<file path="src/rtl/ex_stage.sv">
// Execute stage: single-cycle ALU and address generation, plus an iterative
// 16-step shift-add multiplier and restoring divider that stall the upstream stage.
module ex_stage #(
    parameter int          DATA_W = 16,
    parameter logic [15:0] DIV0_Q = 16'hFFFF
) (
    input  logic              clk,
    input  logic              reset,
    input  logic              in_valid,
    input  logic [7:0]        opcode_in,
    input  logic [DATA_W-1:0] a_in,
    input  logic [DATA_W-1:0] b_in,
    input  logic [DATA_W-1:0] imedi_in,
    input  logic [3:0]        destreg_in,
    input  logic              set_regwrite_in,
    input  logic              set_memwrite_in,
    output logic              stall_out,
    output logic              valid_out,
    output logic [DATA_W-1:0] result_out,
    output logic [DATA_W-1:0] addr_out,
    output logic [DATA_W-1:0] store_data_out,
    output logic [3:0]        destreg_out,
    output logic              set_regwrite_out,
    output logic              set_memwrite_out,
    output logic              set_memread_out,
    output logic [1:0]        flags_out
);

    localparam logic [7:0] OP_LW  = 8'hC1;
    localparam logic [7:0] OP_LW1 = 8'hA1;
    localparam logic [7:0] OP_SW  = 8'hC2;
    localparam logic [7:0] OP_ADD = 8'h43;
    localparam logic [7:0] OP_SUB = 8'h44;
    localparam logic [7:0] OP_MUL = 8'h45;
    localparam logic [7:0] OP_DIV = 8'h46;
    localparam logic [7:0] OP_AND = 8'h47;
    localparam logic [7:0] OP_OR  = 8'h48;
    localparam logic [7:0] OP_CMP = 8'h49;
    localparam logic [7:0] OP_NOT = 8'h2A;

    typedef enum logic {IDLE, BUSY} state_e;

    state_e      state, next_state;
    logic [3:0]  iter_cnt;
    logic        is_div;
    logic [15:0] work_a;     // multiplicand (MUL) or dividend shifting into quotient (DIV)
    logic [15:0] work_b;     // multiplier (MUL) or divisor (DIV)
    logic [15:0] acc;        // partial product (MUL) or partial remainder (DIV)
    logic [3:0]  mc_dest;
    logic        mc_regwrite;
    logic        mc_memwrite;

    logic        single_op;
    logic        mem_op;
    logic        start_mc;
    logic        mc_done;
    logic [15:0] alu_result;
    logic [15:0] mem_addr;
    logic [15:0] mul_next;
    logic [16:0] div_shift;
    logic        div_ge;
    logic [15:0] div_rem_next;
    logic [15:0] quo_next;
    logic [15:0] mc_result;

    // Decode and single-cycle datapath.
    // NOTE: every signal gets a default before the case so no latch is inferred.
    always_comb begin
        single_op  = 1'b0;
        mem_op     = 1'b0;
        alu_result = '0;
        mem_addr   = '0;
        case (opcode_in)
            OP_ADD: begin single_op = 1'b1; alu_result = a_in + b_in; end
            OP_SUB: begin single_op = 1'b1; alu_result = a_in - b_in; end
            OP_AND: begin single_op = 1'b1; alu_result = a_in & b_in; end
            OP_OR:  begin single_op = 1'b1; alu_result = a_in | b_in; end
            OP_NOT: begin single_op = 1'b1; alu_result = ~a_in; end
            OP_CMP: begin
                single_op = 1'b1;
                if (a_in == b_in)     alu_result = 16'h0000;
                else if (a_in > b_in) alu_result = 16'h0001;
                else                  alu_result = 16'hFFFF;
            end
            OP_LW:  begin mem_op = 1'b1; mem_addr = imedi_in + b_in; end
            OP_LW1: begin mem_op = 1'b1; mem_addr = imedi_in; end
            OP_SW:  begin mem_op = 1'b1; mem_addr = imedi_in + b_in; end
            default: ;
        endcase
    end

    assign start_mc = (state == IDLE) && in_valid &&
                      ((opcode_in == OP_MUL) || (opcode_in == OP_DIV));
    assign mc_done  = (state == BUSY) && (iter_cnt == 4'd15);

    // One iteration step of each multi-cycle unit.
    always_comb begin
        mul_next     = acc + (work_b[0] ? work_a : 16'h0000);
        div_shift    = {acc, work_a[15]};
        div_ge       = div_shift >= {1'b0, work_b};
        div_rem_next = div_ge ? (div_shift[15:0] - work_b) : div_shift[15:0];
        quo_next     = {work_a[14:0], div_ge};
        if (is_div) mc_result = (work_b == 16'h0000) ? DIV0_Q : quo_next;
        else        mc_result = mul_next;
    end

    // FSM: state register.
    // NOTE: sequential state uses non-blocking assignments so all flops update together.
    always_ff @(posedge clk) begin
        if (!reset) state <= IDLE;
        else        state <= next_state;
    end

    // FSM: next-state logic.
    always_comb begin
        next_state = state;
        case (state)
            IDLE: if (start_mc) next_state = BUSY;
            BUSY: if (mc_done)  next_state = IDLE;
            default: next_state = IDLE;
        endcase
    end

    // FSM: output logic.
    always_comb begin
        stall_out = (state == BUSY);
    end

    // Datapath and EX/MEM register.
    // NOTE: every register here is reset, including the iteration working set, so an aborted divide leaves nothing behind.
    always_ff @(posedge clk) begin
        if (!reset) begin
            iter_cnt         <= '0;
            is_div           <= 1'b0;
            work_a           <= '0;
            work_b           <= '0;
            acc              <= '0;
            mc_dest          <= '0;
            mc_regwrite      <= 1'b0;
            mc_memwrite      <= 1'b0;
            valid_out        <= 1'b0;
            result_out       <= '0;
            addr_out         <= '0;
            store_data_out   <= '0;
            destreg_out      <= '0;
            set_regwrite_out <= 1'b0;
            set_memwrite_out <= 1'b0;
            set_memread_out  <= 1'b0;
            flags_out        <= 2'b00;
        end else begin
            valid_out        <= 1'b0;
            result_out       <= '0;
            addr_out         <= '0;
            store_data_out   <= '0;
            destreg_out      <= '0;
            set_regwrite_out <= 1'b0;
            set_memwrite_out <= 1'b0;
            set_memread_out  <= 1'b0;
            if (state == IDLE) begin
                if (in_valid && (single_op || mem_op)) begin
                    valid_out        <= 1'b1;
                    result_out       <= alu_result;
                    addr_out         <= mem_addr;
                    store_data_out   <= (opcode_in == OP_SW) ? a_in : 16'h0000;
                    destreg_out      <= destreg_in;
                    set_regwrite_out <= set_regwrite_in;
                    set_memwrite_out <= set_memwrite_in;
                    set_memread_out  <= (opcode_in == OP_LW) || (opcode_in == OP_LW1);
                    if (opcode_in == OP_CMP) flags_out <= {a_in < b_in, a_in == b_in};
                end else if (start_mc) begin
                    iter_cnt    <= '0;
                    is_div      <= (opcode_in == OP_DIV);
                    work_a      <= a_in;
                    work_b      <= b_in;
                    acc         <= '0;
                    mc_dest     <= destreg_in;
                    mc_regwrite <= set_regwrite_in;
                    mc_memwrite <= set_memwrite_in;
                end
            end else begin
                if (is_div) begin
                    acc    <= div_rem_next;
                    work_a <= quo_next;
                end else begin
                    acc    <= mul_next;
                    work_a <= {work_a[14:0], 1'b0};
                    work_b <= {1'b0, work_b[15:1]};
                end
                if (mc_done) begin
                    iter_cnt         <= '0;
                    valid_out        <= 1'b1;
                    result_out       <= mc_result;
                    destreg_out      <= mc_dest;
                    set_regwrite_out <= mc_regwrite;
                    set_memwrite_out <= mc_memwrite;
                end else begin
                    iter_cnt <= iter_cnt + 4'd1;
                end
            end
        end
    end

endmodule

</file>
<file path="config.mk">
export PLATFORM = ihp-sg13g2
export DESIGN_NAME = ex_stage
export DESIGN_NICKNAME = d
export VERILOG_FILES = /design/src/rtl/ex_stage.sv
export SDC_FILE = /design/constraint.sdc
export NUM_CORES = 1
export LEC_CHECK = 0
export BUFFER_PORTS_ARGS = -buffer_cell sg13g2_buf_2
export CORE_ASPECT_RATIO = 2
export CORE_MARGIN = 20
export CORE_UTILIZATION = 55
export CTS_CLUSTER_DIAMETER = 50
export DETAILED_ROUTE_END_ITERATION = 16
export MAX_ROUTING_LAYER = Metal4
export PLACE_DENSITY = 0.76
export SYNTH_ARGS = -nofsm -noshare
export SYNTH_HDL_FRONTEND = slang
export SYNTH_SLANG_ARGS = --single-unit
export TNS_END_PERCENT = 5
</file>
<file path="constraint.sdc">
create_clock -name clk -period 3.85 [get_ports clk]
set_clock_uncertainty 0.15 [all_clocks]
set_input_delay 0.385 -clock clk [delete_from_list [all_inputs] [get_ports clk]]
set_output_delay 0.385 -clock clk [all_outputs]
set_load 0.005 [all_outputs]
</file>
==> results of run 1 <==
-- registers in the layout, indices dropped and copies added (netlist names), 2 cells and up --
name,count
addr_out,16
acc,16
iter_cnt,4
result_out,16
mc_dest,4
store_data_out,16
work_a,16
flags_out,2
destreg_out,4
work_b,16
-- where the power goes --
| group | internal, mW | switching, mW |
|---|---|---|
| combinational | 0.107 | 0.184 |
| clock | 1.24 | 0.512 |
| sequential | 1.66 | 0.00145 |
| total | 3.01 | 0.698 |
-- synthesized netlist by cell type, types with 16 or more instances --
master      n
nor3_1     31
buf_1      98
xnor2_1    64
a21o_1     48
buf_8      25
a21oi_1   130
nand2b_1   47
nor2b_1    27
a22oi_1    54
xor2_1     22
dfrbpq_1  118
nand2_1   136
and2_1     45
nor2_1    148
nand3_1    53
buf_2      19
o21ai_1   139
inv_1      64
or2_1      18
a221oi_1   44
mux2_1     16
nand4_1    16
-- layout make-up --
class,count,share of cell area
Multi-Input combinational cell,1113,0.5124
Clock buffer,49,0.06974
Clock inverter,10,0.002524
Tie cell,118,0.03971
Inverter,69,0.01817
Timing Repair Buffer,235,0.08943
Sequential cell,118,0.2680
-- stage by stage --
step | instances | utilization | hold slack [ns]
4_1_cts | 1712 | 0.6403 | 0.004276
5_1_grt | 1712 | 0.6403 | 0.003698
3_3_place_gp | 1653 | 0.5941 | 0.1353
3_5_place_dp | 1653 | 0.5941 | 0.1395
6_report | 1712 | 0.6403 | 0.02705
2_1_floorplan | 1572 | - | 0.1279
-- path summary, 6_finish.rpt --
| kind | startpoint | end | slack [ns] | cells after the start |
|---|---|---|---|---|
| max | work_b[0]$_SDFFE_PN0P_ | acc[3]$_SDFFE_PN0P_ | 1.13 | 14 |
| min reg2reg | mc_memwrite$_SDFFE_PN0P_ | set_memwrite_out$_SDFF_PN0_ | 0.15 | 2 |
| max reg2reg | work_b[0]$_SDFFE_PN0P_ | acc[3]$_SDFFE_PN0P_ | 1.13 | 14 |
| min | a_in[2] | store_data_out[2]$_SDFF_PP0_ | 0.03 | 2 |
-- worst max-delay path: cells and delay by family, from the launching register on --
kind	cells	cell delay (ns)
AOI/OAI and AO/OA	4	0.50
xor gates and xnor gates	1	0.10
buffers and inverters	2	0.39
DFF	1	0.23
and+or+nand+nor	7	1.24
-- cell families (layout without fill, tap and decap cells) --
family                    Yosys count  count (layout)  share of synthesized area
and+or+nand+nor                   591             591                     0.2718
AOI/OAI and AO/OA                 420             420                     0.2288
buffers and inverters             223             363                     0.1138
DFF                               118             118                     0.3042
xor gates and xnor gates           86              86                    0.06570
muxes                              16              16                    0.01528
other                               1             118                  0.0003820
-- per-layer routing --
layer / share of wire / vias to the layer above / routed length [µm]
Metal5: 0 / - / 0
Metal4: 0.12 / 0 / 5289
Metal3: 0.35 / 707 / 16110
Metal2: 0.53 / 4993 / 24400
Metal1: - / 5472 / -
==> results.rst, run 1 <==
.. list-table::
   :header-rows: 1

   * - Metric
     - Value
   * - Run status
     - finished with violations
   * - Violated checks
     - max-fanout violations
   * - Static Leak
     - roughly 850 nW
   * - Required time at the worst-slack endpoint
     - 3.96 ns
   * - Initial DRT Pass Iterations
     - 5
   * - Share of cells above drive strength 1
     - 0.1168
   * - Global placer's final weighted congestion
     - 0.6583
   * - Metal3 track demand over resource in global routing
     - 0.1458
   * - Cell area after placement
     - 20010 µm²
   * - Post-CTS setup buffers
     - 0
   * - Final period utilization
     - 0.7062
   * - Pin count of the biggest net entering global routing
     - 17
   * - Final Critical Period
     - 2.719 ns
   * - Number of tap cells added at floorplan
     - 0
   * - Post-placement worst setup slack
     - approximately 1.0 ns
   * - Synthesized cell area
     - 19000 µm²
   * - Largest area contributor in the synthesized netlist
     - dfrbpq_1
   * - Via count of the first global-routing pass
     - 10090
   * - Cell type of the slowest stage on the worst timing path
     - nand3_1
   * - Library cells used by synthesis
     - 42
   * - Final net count
     - 1769
   * - Floorplan die area
     - 51920 µm²
   * - GR Metal4 Demand/Resource
     - 0.01516
   * - Number of I/O port buffers
     - 123
   * - Maximum resistive drop on vdd
     - 1.857 mV
   * - Most crowded layer after global routing
     - Metal2
   * - Maximum fanout count along the critical path
     - 8
   * - Die X
     - 171.4 µm
   * - Ordered cell list for the critical path
     - nor2b_2 > o21ai_1 > a21o_1 > nand3_1 > nand4_1 > nand4_1 > and4_1 > nor3_2 > buf_1 > buf_1 > nand3_1 > xnor2_1 > a21oi_1 > a21o_1
   * - Number of maximum-capacitance constraint violations
     - 0
   * - Critical path launch point type
     - flop
   * - Placement Rows
     - 68
   * - Longest individual stage delay on the worst path
     - 0.27 ns
   * - Highest attainable clock frequency
     - roughly 370 MHz
   * - Initial drt markers
     - 991
   * - DRT Wirelength
     - 45810 µm
   * - Synth Flop Type
     - dfrbpq_1
   * - Resize count post-CTS
     - 0
   * - Routed wire per std cell
     - 26.76 µm
   * - Insertion delay of the later-clocked pin in the worst-skew pair
     - 0.37 ns
   * - Starting density of the core
     - 0.5642
   * - Post-Synthesis Cells
     - approximately 1500
   * - Fraction of post-synthesis cell area in the top cell type by area
     - 0.3042
   * - Clock buffer count from CTS
     - 49
   * - Fin Setup TNS
     - 0 ns
   * - Antenna Violating Nets Remaining
     - 0
   * - Layout Area Growth over Synthesis
     - 13.50%
   * - Total power per unit cell area
     - 171.9 nW/µm²
   * - Root buffer cell
     - buf_8
   * - Post-synthesis sequential element count
     - 118
   * - Grt total ovfl
     - 0
   * - Area of the multi-input gates
     - 11050 µm²
   * - Clock slew at the register clock pins of the worst setup and hold paths
     - approximately 0.030 ns
   * - Initial antenna violation count
     - 0
   * - YS warnings
     - 1
   * - Total power consumption of the routed design
     - 3.708 mW
   * - All-Layer GR Usage
     - 0.1632
   * - First-pass GRT wire length
     - 70040 µm
   * - Detailed-route via count
     - between 10000 and 15000
   * - Hold buffers post-CTS
     - 0
   * - Number of top-level design ports
     - ~120
   * - Worst Max-Slew Pin Slew
     - 0.8569 ns
   * - Kind of capture point of the worst setup path
     - flop
   * - Hold/Removal Path Class
     - in -> reg
   * - Chip Height
     - a little over 300 µm
   * - Critical setup path kind
     - reg -> reg
   * - Sequential area share after synthesis
     - 0.3042
   * - Sequential cell area
     - 5781 µm²
   * - Number of design rule violations left after detail routing
     - 0
   * - Metal2 GRT Util
     - 0.3328
   * - Headroom to the max-slew limit
     - 0.6583
   * - Count of H-tree levels built during CTS
     - 5
   * - Arrival time of data at the critical path endpoint
     - 2.83 ns
   * - Most frequent standard cell in the layout excluding fill and tap cells
     - nor2_1
   * - Synth top area cells
     - dfrbpq_1 30%, o21ai_1 6.6%, a21oi_1 6.2%
   * - Antenna fix cells
     - 0
   * - Endpoints failing hold
     - 0
   * - Final Max Tran Viols
     - 0
   * - Final instance area
     - 21570 µm²
   * - Setup-failing EPs final
     - 0
   * - Clock Sinks
     - 118
   * - Clock Tree Buf Depth
     - 3
   * - Area of the core region
     - 33680 µm²
   * - Commonest non-fill, non-tap cells in the layout
     - 148 x nor2_1, 139 x o21ai_1, 136 x nand2_1
   * - RSZ-0062 raised after global routing
     - no
   * - Via-per-instance ratio
     - 6.526
   * - CTS tree
     - done
   * - Filler Cell Count
     - between 1500 and 2000
   * - Syn_area_per_cell
     - 13.06 µm²
   * - Max-fanout violation count
     - 1
   * - Final WS setup
     - ~1.1 ns
   * - Hpwl dp
     - approximately 37000 µm
Power figures use the tool's default switching activity.
==> run 2: changes to the inputs <==
- clock period: 3.85 -> 2.53 ns (I/O delays scaled with it)
==> run 2 against run 1 <==
The flow still finishes with violations (max-fanout violations). Clock power increased by 53%. Global-route usage shrank 0.055 points. Via count grew 3.1%. Cell count is 4.0% higher. Die area unchanged. Wire length rose by 0.38%. First-iteration DRC count shrank 0.20%. Utilization increased by 2.7 points. Count of clock-buffer cells in the layout unchanged. Sequential share of layout area down 1.1 points. Power grew 54%. Critical path depth is 1 lower. Critical endpoint is now result_out[15]$_SDFF_PN0_. Largest power group unchanged. Highest routed layer unchanged.
==> results.rst, run 2 (synthesis results as in run 1) <==
.. list-table::
   :header-rows: 1

   * - Metric
     - Value
   * - Final period utilization
     - 0.9786 (was 0.7062)
   * - Global placer's final weighted congestion
     - 0.6616 (was 0.6583)
   * - Clock Sinks
     - 118 (unchanged)
   * - Final WS setup
     - 0.05413 ns (was 1.131 ns)
   * - Cell area after placement
     - 20270 µm² (was 20010 µm²)
   * - Maximum fanout count along the critical path
     - 5 (was 8)
   * - Headroom to the max-slew limit
     - 0.7689 (was 0.6583)
   * - Grt total ovfl
     - 0 (unchanged)
   * - Root buffer cell
     - buf_8 (unchanged)
   * - All-Layer GR Usage
     - 0.1626 (was 0.1632)
   * - Antenna Violating Nets Remaining
     - 0 (unchanged)
   * - Total power per unit cell area
     - 253.5 nW/µm² (was 171.9 nW/µm²)
   * - Detailed-route via count
     - 11520 (was 11170)
   * - Resize count post-CTS
     - 0 (unchanged)
   * - Endpoints failing hold
     - 0 (unchanged)
   * - Floorplan die area
     - 51920 µm² (unchanged)
   * - RR Startpoint
     - work_b[0]$_SDFFE_PN0P_ (unchanged)
   * - Arrival time of data at the critical path endpoint
     - 2.58 ns (was 2.83 ns)
   * - Initial antenna violation count
     - 0 (unchanged)
   * - Final standard cell utilization of the core
     - 0.6668 (was 0.6403)
   * - Via count of the first global-routing pass
     - 10270 (was 10090)
   * - Via-per-instance ratio
     - 6.466 (was 6.526)
   * - Commonest non-fill, non-tap cells in the layout
     - 148 x nor2_1, 139 x o21ai_1, 136 x nand2_1 (unchanged)
   * - Clock Tree Buf Depth
     - 3 (unchanged)
   * - Initial drt markers
     - 989 (was 991)
   * - Placement Rows
     - 68 (unchanged)
   * - Routed wire per std cell
     - 25.82 µm (was 26.76 µm)
   * - Number of design rule violations left after detail routing
     - 0 (unchanged)
   * - Number of top-level design ports
     - 124 (unchanged)
   * - DRT Wirelength
     - 45980 µm (was 45810 µm)
   * - First-pass GRT wire length
     - 70400 µm (was 70040 µm)
   * - Clock buffer count from CTS
     - 49 (unchanged)
   * - Area of the core region
     - 33680 µm² (unchanged)
   * - Final Critical Period
     - 2.476 ns (was 2.719 ns)
   * - Setup-failing EPs final
     - 0 (unchanged)
   * - Initial DRT Pass Iterations
     - 5 (unchanged)
   * - Start point of the worst hold path
     - b_in[15] (was a_in[2])
   * - Insertion delay of the later-clocked pin in the worst-skew pair
     - 0.37 ns (about the same)
   * - Final instance area
     - 22460 µm² (was 21570 µm²)
   * - Worst Max-Slew Pin Slew
     - 0.5794 ns (was 0.8569 ns)
   * - Violated checks
     - max-fanout violations (unchanged)
   * - Critical setup path kind
     - reg -> reg (unchanged)
   * - Layout Area Growth over Synthesis
     - 18.20% (was 13.50%)
   * - RSZ-0062 raised after global routing
     - yes (was no)
   * - Final Max Tran Viols
     - 0 (unchanged)
   * - Antenna fix cells
     - 0 (unchanged)
   * - Critical path launch point type
     - flop (unchanged)
   * - Maximum resistive drop on vdd
     - 3.283 mV (was 1.857 mV)
   * - Placed instance count
     - 1683 (was 1653)
   * - Number of I/O port buffers
     - 123 (unchanged)
   * - Required time at the worst-slack endpoint
     - 2.63 ns (was 3.96 ns)
   * - Static Leak
     - 825.5 nW (was 852.8 nW)
   * - Cell Count, Final, Fillers Out
     - 1781 (was 1712)
   * - Hpwl dp
     - 35950 µm (was 36880 µm)
   * - Die X
     - 171.4 µm (unchanged)
   * - Number of tap cells added at floorplan
     - 0 (unchanged)
   * - Highest attainable clock frequency
     - 403.9 MHz (was 367.8 MHz)
   * - Worst setup startpoint
     - work_b[0]$_SDFFE_PN0P_ (unchanged)
   * - Final net count
     - 1838 (was 1769)
   * - Pin count of the biggest net entering global routing
     - 17 (unchanged)
   * - Max-fanout violation count
     - 1 (unchanged)
   * - Starting density of the core
     - 0.5642 (unchanged)
   * - Number of maximum-capacitance constraint violations
     - 0 (unchanged)
   * - Most frequent standard cell in the layout excluding fill and tap cells
     - nor2_1 (unchanged)
   * - Clock slew at the register clock pins of the worst setup and hold paths
     - 0.02 ns (was 0.03 ns)
   * - Share of cells above drive strength 1
     - 0.1190 (was 0.1168)
   * - Hold/Removal Path Class
     - in -> reg (unchanged)
   * - CTS tree
     - done (unchanged)
   * - Chip Height
     - 302.9 µm (unchanged)
   * - Count of H-tree levels built during CTS
     - 5 (unchanged)
   * - Kind of capture point of the worst setup path
     - flop (unchanged)
   * - Run status
     - finished with violations (unchanged)
   * - Post-placement worst setup slack
     - 0.1045 ns (was 1.049 ns)
## run 2: cell types whose count changed in the layout (fill, tap and decap cells not counted), sizes merged
cell	previous run	this run
buf	284	316
dlygate4sd3	0	37
## run 2: final cells by class
| cell class | count | area, µm² |
|---|---|---|
| fill | 1783 | 11220 |
| multi-input combinational | 1113 | 11050 |
| sequential | 118 | 5781 |
| timing repair buffer | 304 | 2821 |
| clock buffer | 49 | 1504 |
| tie | 118 | 856.4 |
| inverter | 69 | 391.9 |
| clock inverter | 10 | 54.43 |
## run 2: worst paths after layout
kind                            endpoint  slack, ns  depth (start not counted)
min              work_b[15]$_SDFFE_PN0P_       0.02                          3
max reg2reg    result_out[15]$_SDFF_PN0_       0.05                         13
min reg2reg  set_regwrite_out$_SDFF_PN0_       0.15                          2
max            result_out[15]$_SDFF_PN0_       0.05                         13
## run 2: metrics by stage
step	setup TNS [ns]	power [mW]	hold slack, ns
2_1_floorplan	0	2.902	0.1279
3_3_place_gp	0	2.986	0.1375
3_5_place_dp	0	2.994	0.1415
4_1_cts	0	5.686	0.0008701
5_1_grt	-0.1941	5.850	0.009680
6_report	0	5.694	0.02079
## run 2: repair_timing
action,CTS,global route
hold endpoints to repair,45,0
hold buffers,37,0
setup endpoints to repair,0,14
setup buffers,0,2
## run 2: report_power, final
group / switching, mW / total [mW] / internal [mW]
logic: 0.291 / 0.493 / 0.202
registers: 0.00213 / 2.53 / 2.53
clock network: 0.782 / 2.67 / 1.88
total: 1.08 / 5.69 / 4.62
## run 2: critical path, stage by stage, from the launching register on
cell and delay, ns:
dfrbpq_1 0.23, buf_1 0.14, a21oi_1 0.11, nor4_2 0.17, nand3_1 0.11, and4_1 0.15
o21ai_1 0.24, a21oi_2 0.12, a221oi_1 0.24, a221oi_1 0.15, xnor2_1 0.17, mux2_1 0.22
a22oi_1 0.09, nand2_1 0.06
## run 2: layer usage
metal   track usage  wire, µm
Metal5            -         0
Metal3       0.1424     16110
Metal4      0.01822      5730
Metal2       0.3322     24140
==> run 3: changes to the inputs <==
- clock period: 2.53 -> 2.7 ns (I/O delays scaled with it)
==> run 3 against run 2 <==
The flow still finishes with violations (max-fanout violations). First-iteration DRC count is 9.5% lower. Design area decreased by 0.76%. Die area did not move. Non-clock buffer count decreased by 21. Count of clock-buffer cells in the layout is the same. Clock power decreased by 7%. Flip-flop and latch count unchanged. Register-to-register slack improved by 0.14 ns. Power is 6.6% lower. Sequential power is 6% lower. Critical path type unchanged.
==> results.rst, run 3 (synthesis results as in run 1) <==
.. list-table::
   :header-rows: 1

   * - Metric
     - Value
   * - Run status
     - finished with violations (unchanged)
   * - Violated checks
     - max-fanout violations (unchanged)
   * - Hold/Removal Path Class
     - in -> reg (unchanged)
   * - First-pass GRT wire length
     - 70750 µm (was 70400 µm)
   * - Total power consumption of the routed design
     - 5.316 mW (was 5.694 mW)
   * - Final Max Tran Viols
     - 0 (unchanged)
   * - DRT Wirelength
     - 45680 µm (was 45980 µm)
   * - Initial antenna violation count
     - 0 (unchanged)
   * - Pin count of the biggest net entering global routing
     - 17 (unchanged)
   * - All-Layer GR Usage
     - 0.1635 (was 0.1626)
   * - Critical setup path kind
     - reg -> reg (unchanged)
   * - Hpwl dp
     - 36190 µm (was 35950 µm)
   * - RR Startpoint
     - work_b[0]$_SDFFE_PN0P_ (unchanged)
   * - Critical path launch point type
     - flop (unchanged)
   * - Insertion delay of the later-clocked pin in the worst-skew pair
     - 0.37 ns (about the same)
   * - CTS tree
     - done (unchanged)
   * - Max-fanout violation count
     - 1 (unchanged)
   * - Root buffer cell
     - buf_8 (unchanged)
   * - Die X
     - 171.4 µm (unchanged)
   * - Initial drt markers
     - 895 (was 989)
   * - Final Critical Period
     - 2.505 ns (was 2.476 ns)
   * - Share of cells above drive strength 1
     - 0.1176 (was 0.1190)
   * - Clock buffer count from CTS
     - 49 (unchanged)
   * - Global placer's final weighted congestion
     - 0.6746 (was 0.6616)
   * - Cell area after placement
     - 20130 µm² (was 20270 µm²)
   * - Endpoints failing hold
     - 0 (unchanged)
   * - Via count of the first global-routing pass
     - 10290 (was 10270)
   * - Floorplan die area
     - 51920 µm² (unchanged)
   * - Net switching power of the design
     - 993.2 µW (was 1.076 mW)
   * - Clock slew at the register clock pins of the worst setup and hold paths
     - 0.02 ns (about the same)
   * - Maximum resistive drop on vdd
     - 4.191 mV (was 3.283 mV)
   * - Reg2Reg Capture Point
     - result_out[15]$_SDFF_PN0_ (unchanged)
   * - Placement Rows
     - 68 (unchanged)
   * - Filler Cell Count
     - 1749 (was 1783)
   * - Grt total ovfl
     - 0 (unchanged)
   * - Final net count
     - 1817 (was 1838)
   * - Antenna Violating Nets Remaining
     - 0 (unchanged)
   * - Most crowded layer after global routing
     - Metal2 (unchanged)
   * - Number of tap cells added at floorplan
     - 0 (unchanged)
   * - Portion of total power attributed to combinational logic
     - 0.085 (was 0.087)
   * - Setup-failing EPs final
     - 0 (unchanged)
   * - Initial DRT Pass Iterations
     - 5 (unchanged)
   * - Clock Sinks
     - 118 (unchanged)
   * - Most frequent standard cell in the layout excluding fill and tap cells
     - nor2_1 (unchanged)
   * - Worst-case register-to-register setup slack
     - 0.19 ns (was 0.05 ns)
   * - Worst hold path stage count
     - 3 (unchanged)
   * - Commonest non-fill, non-tap cells in the layout
     - 148 x nor2_1, 139 x o21ai_1, 136 x nand2_1 (unchanged)
   * - Hold worst-path end
     - work_b[15]$_SDFFE_PN0P_ (unchanged)
   * - Fin Setup TNS
     - 0 ns (unchanged)
   * - Number of top-level design ports
     - 124 (unchanged)
   * - Start point of the worst hold path
     - b_in[15] (unchanged)
   * - Count of H-tree levels built during CTS
     - 5 (unchanged)
   * - Final instance area
     - 22290 µm² (was 22460 µm²)
   * - Starting density of the core
     - 0.5642 (unchanged)
   * - Required time at the worst-slack endpoint
     - 2.80 ns (was 2.63 ns)
   * - Arrival time of data at the critical path endpoint
     - 2.61 ns (was 2.58 ns)
   * - Highest attainable clock frequency
     - 399.2 MHz (was 403.9 MHz)
   * - Antenna fix cells
     - 0 (unchanged)
   * - Area of the core region
     - 33680 µm² (unchanged)
   * - Fraction of power spent switching nets
     - 0.1868 (was 0.1889)
   * - Headroom to the max-slew limit
     - 0.8057 (was 0.7689)
   * - Total power per unit cell area
     - 238.5 nW/µm² (was 253.5 nW/µm²)
   * - Fraction of power consumed by sequential logic
     - 0.447 (was 0.445)
   * - Share of power burned in the clock network
     - 0.468 (about the same)
   * - Post-CTS setup buffers
     - 0 (unchanged)
   * - Static Leak
     - 842.0 nW (was 825.5 nW)
   * - Detailed-route via count
     - 11250 (was 11520)
   * - Via-per-instance ratio
     - 6.393 (was 6.466)
   * - Kind of capture point of the worst setup path
     - flop (unchanged)
   * - Metal3 track demand over resource in global routing
     - 0.1469 (was 0.1424)
   * - Number of maximum-capacitance constraint violations
     - 0 (unchanged)
   * - RSZ-0062 raised after global routing
     - no (was yes)
   * - Worst Max-Slew Pin Slew
     - 0.4873 ns (was 0.5794 ns)
   * - Number of I/O port buffers
     - 123 (unchanged)
   * - Final period utilization
     - 0.9279 (was 0.9786)
   * - Resize count post-CTS
     - 0 (unchanged)
   * - Internal power
     - 4.322 mW (was 4.617 mW)
   * - Chip Height
     - 302.9 µm (unchanged)
   * - Smallest hold slack
     - 0.03673 ns (was 0.02079 ns)
   * - R2R depth
     - 13 (unchanged)
   * - Layout Area Growth over Synthesis
     - 17.30% (was 18.20%)
   * - Clock Tree Buf Depth
     - 3 (unchanged)
   * - Final standard cell utilization of the core
     - 0.6618 (was 0.6668)
   * - Number of design rule violations left after detail routing
     - 0 (unchanged)
   * - GR Metal4 Demand/Resource
     - 0.01771 (was 0.01822)
   * - Maximum fanout count along the critical path
     - 6 (was 5)
   * - Routed wire per std cell
     - 25.95 µm (was 25.82 µm)
   * - Metal2 GRT Util
     - 0.3299 (was 0.3322)
   * - Hold buffers post-CTS
     - 37 (unchanged)
run 3: stage by stage:
stage / std cells / setup slack (ns)
floorplan: 1572 / 0.6607
global placement: 1664 / 0.2846
detailed placement: 1664 / 0.2202
CTS: 1760 / 0.1981
global route: 1760 / 0.01888
finish: 1760 / 0.1948
run 3: layer usage:
metal	routed length, µm	vias to the layer above
Metal2	24510	5032
Metal5	0	-
Metal3	16100	653
Metal4	5064	0
Metal1	-	5567
run 3: power groups by stage:
stage          Sequential (mW)  Combinational (mW)  Clock (mW)
2_1_floorplan             2.39               0.327           0
3_3_place_gp              2.39               0.400           0
3_5_place_dp              2.39               0.408           0
4_1_cts                   2.37               0.443        2.50
5_1_grt                   2.37               0.498        2.59
6_report                  2.37               0.454        2.49
run 3: how the worst max path moves through the flow:
stage | startpoint | slack, ns | end
floorplan | a_in[0] | 0.66 | result_out[15]$_SDFF_PN0_
global placement | a_in[6] | 0.28 | result_out[14]$_SDFF_PN0_
detailed placement | b_in[0] | 0.22 | result_out[14]$_SDFF_PN0_
CTS | work_b[0]$_SDFFE_PN0P_ | 0.20 | result_out[15]$_SDFF_PN0_
global route | a_in[1] | 0.02 | result_out[14]$_SDFF_PN0_
finish | work_b[0]$_SDFFE_PN0P_ | 0.19 | result_out[15]$_SDFF_PN0_
run 3: layout make-up:
| cell class | count | area, µm² | share of cell area |
|---|---|---|---|
| flip-flops and latches | 118 | 5781 | 0.2593 |
| inverters | 69 | 391.9 | 0.01758 |
| clock inverters | 10 | 54.43 | 0.002442 |
| repair buffers | 283 | 2651 | 0.1189 |
| clock buffers | 49 | 1504 | 0.06748 |
| tie cells | 118 | 856.4 | 0.03842 |
| multi-input cells | 1113 | 11050 | 0.4958 |
run 3: worst max-delay path, stage by stage, from the launching register on:
cell	delay [ns]
dfrbpq_1	0.24
buf_1	0.16
o21ai_1	0.12
nor4_2	0.19
nand3_1	0.11
and4_1	0.16
o21ai_1	0.24
a21oi_2	0.12
a221oi_1	0.20
a221oi_1	0.14
xnor2_1	0.17
mux2_1	0.22
a22oi_1	0.10
nand2_1	0.06
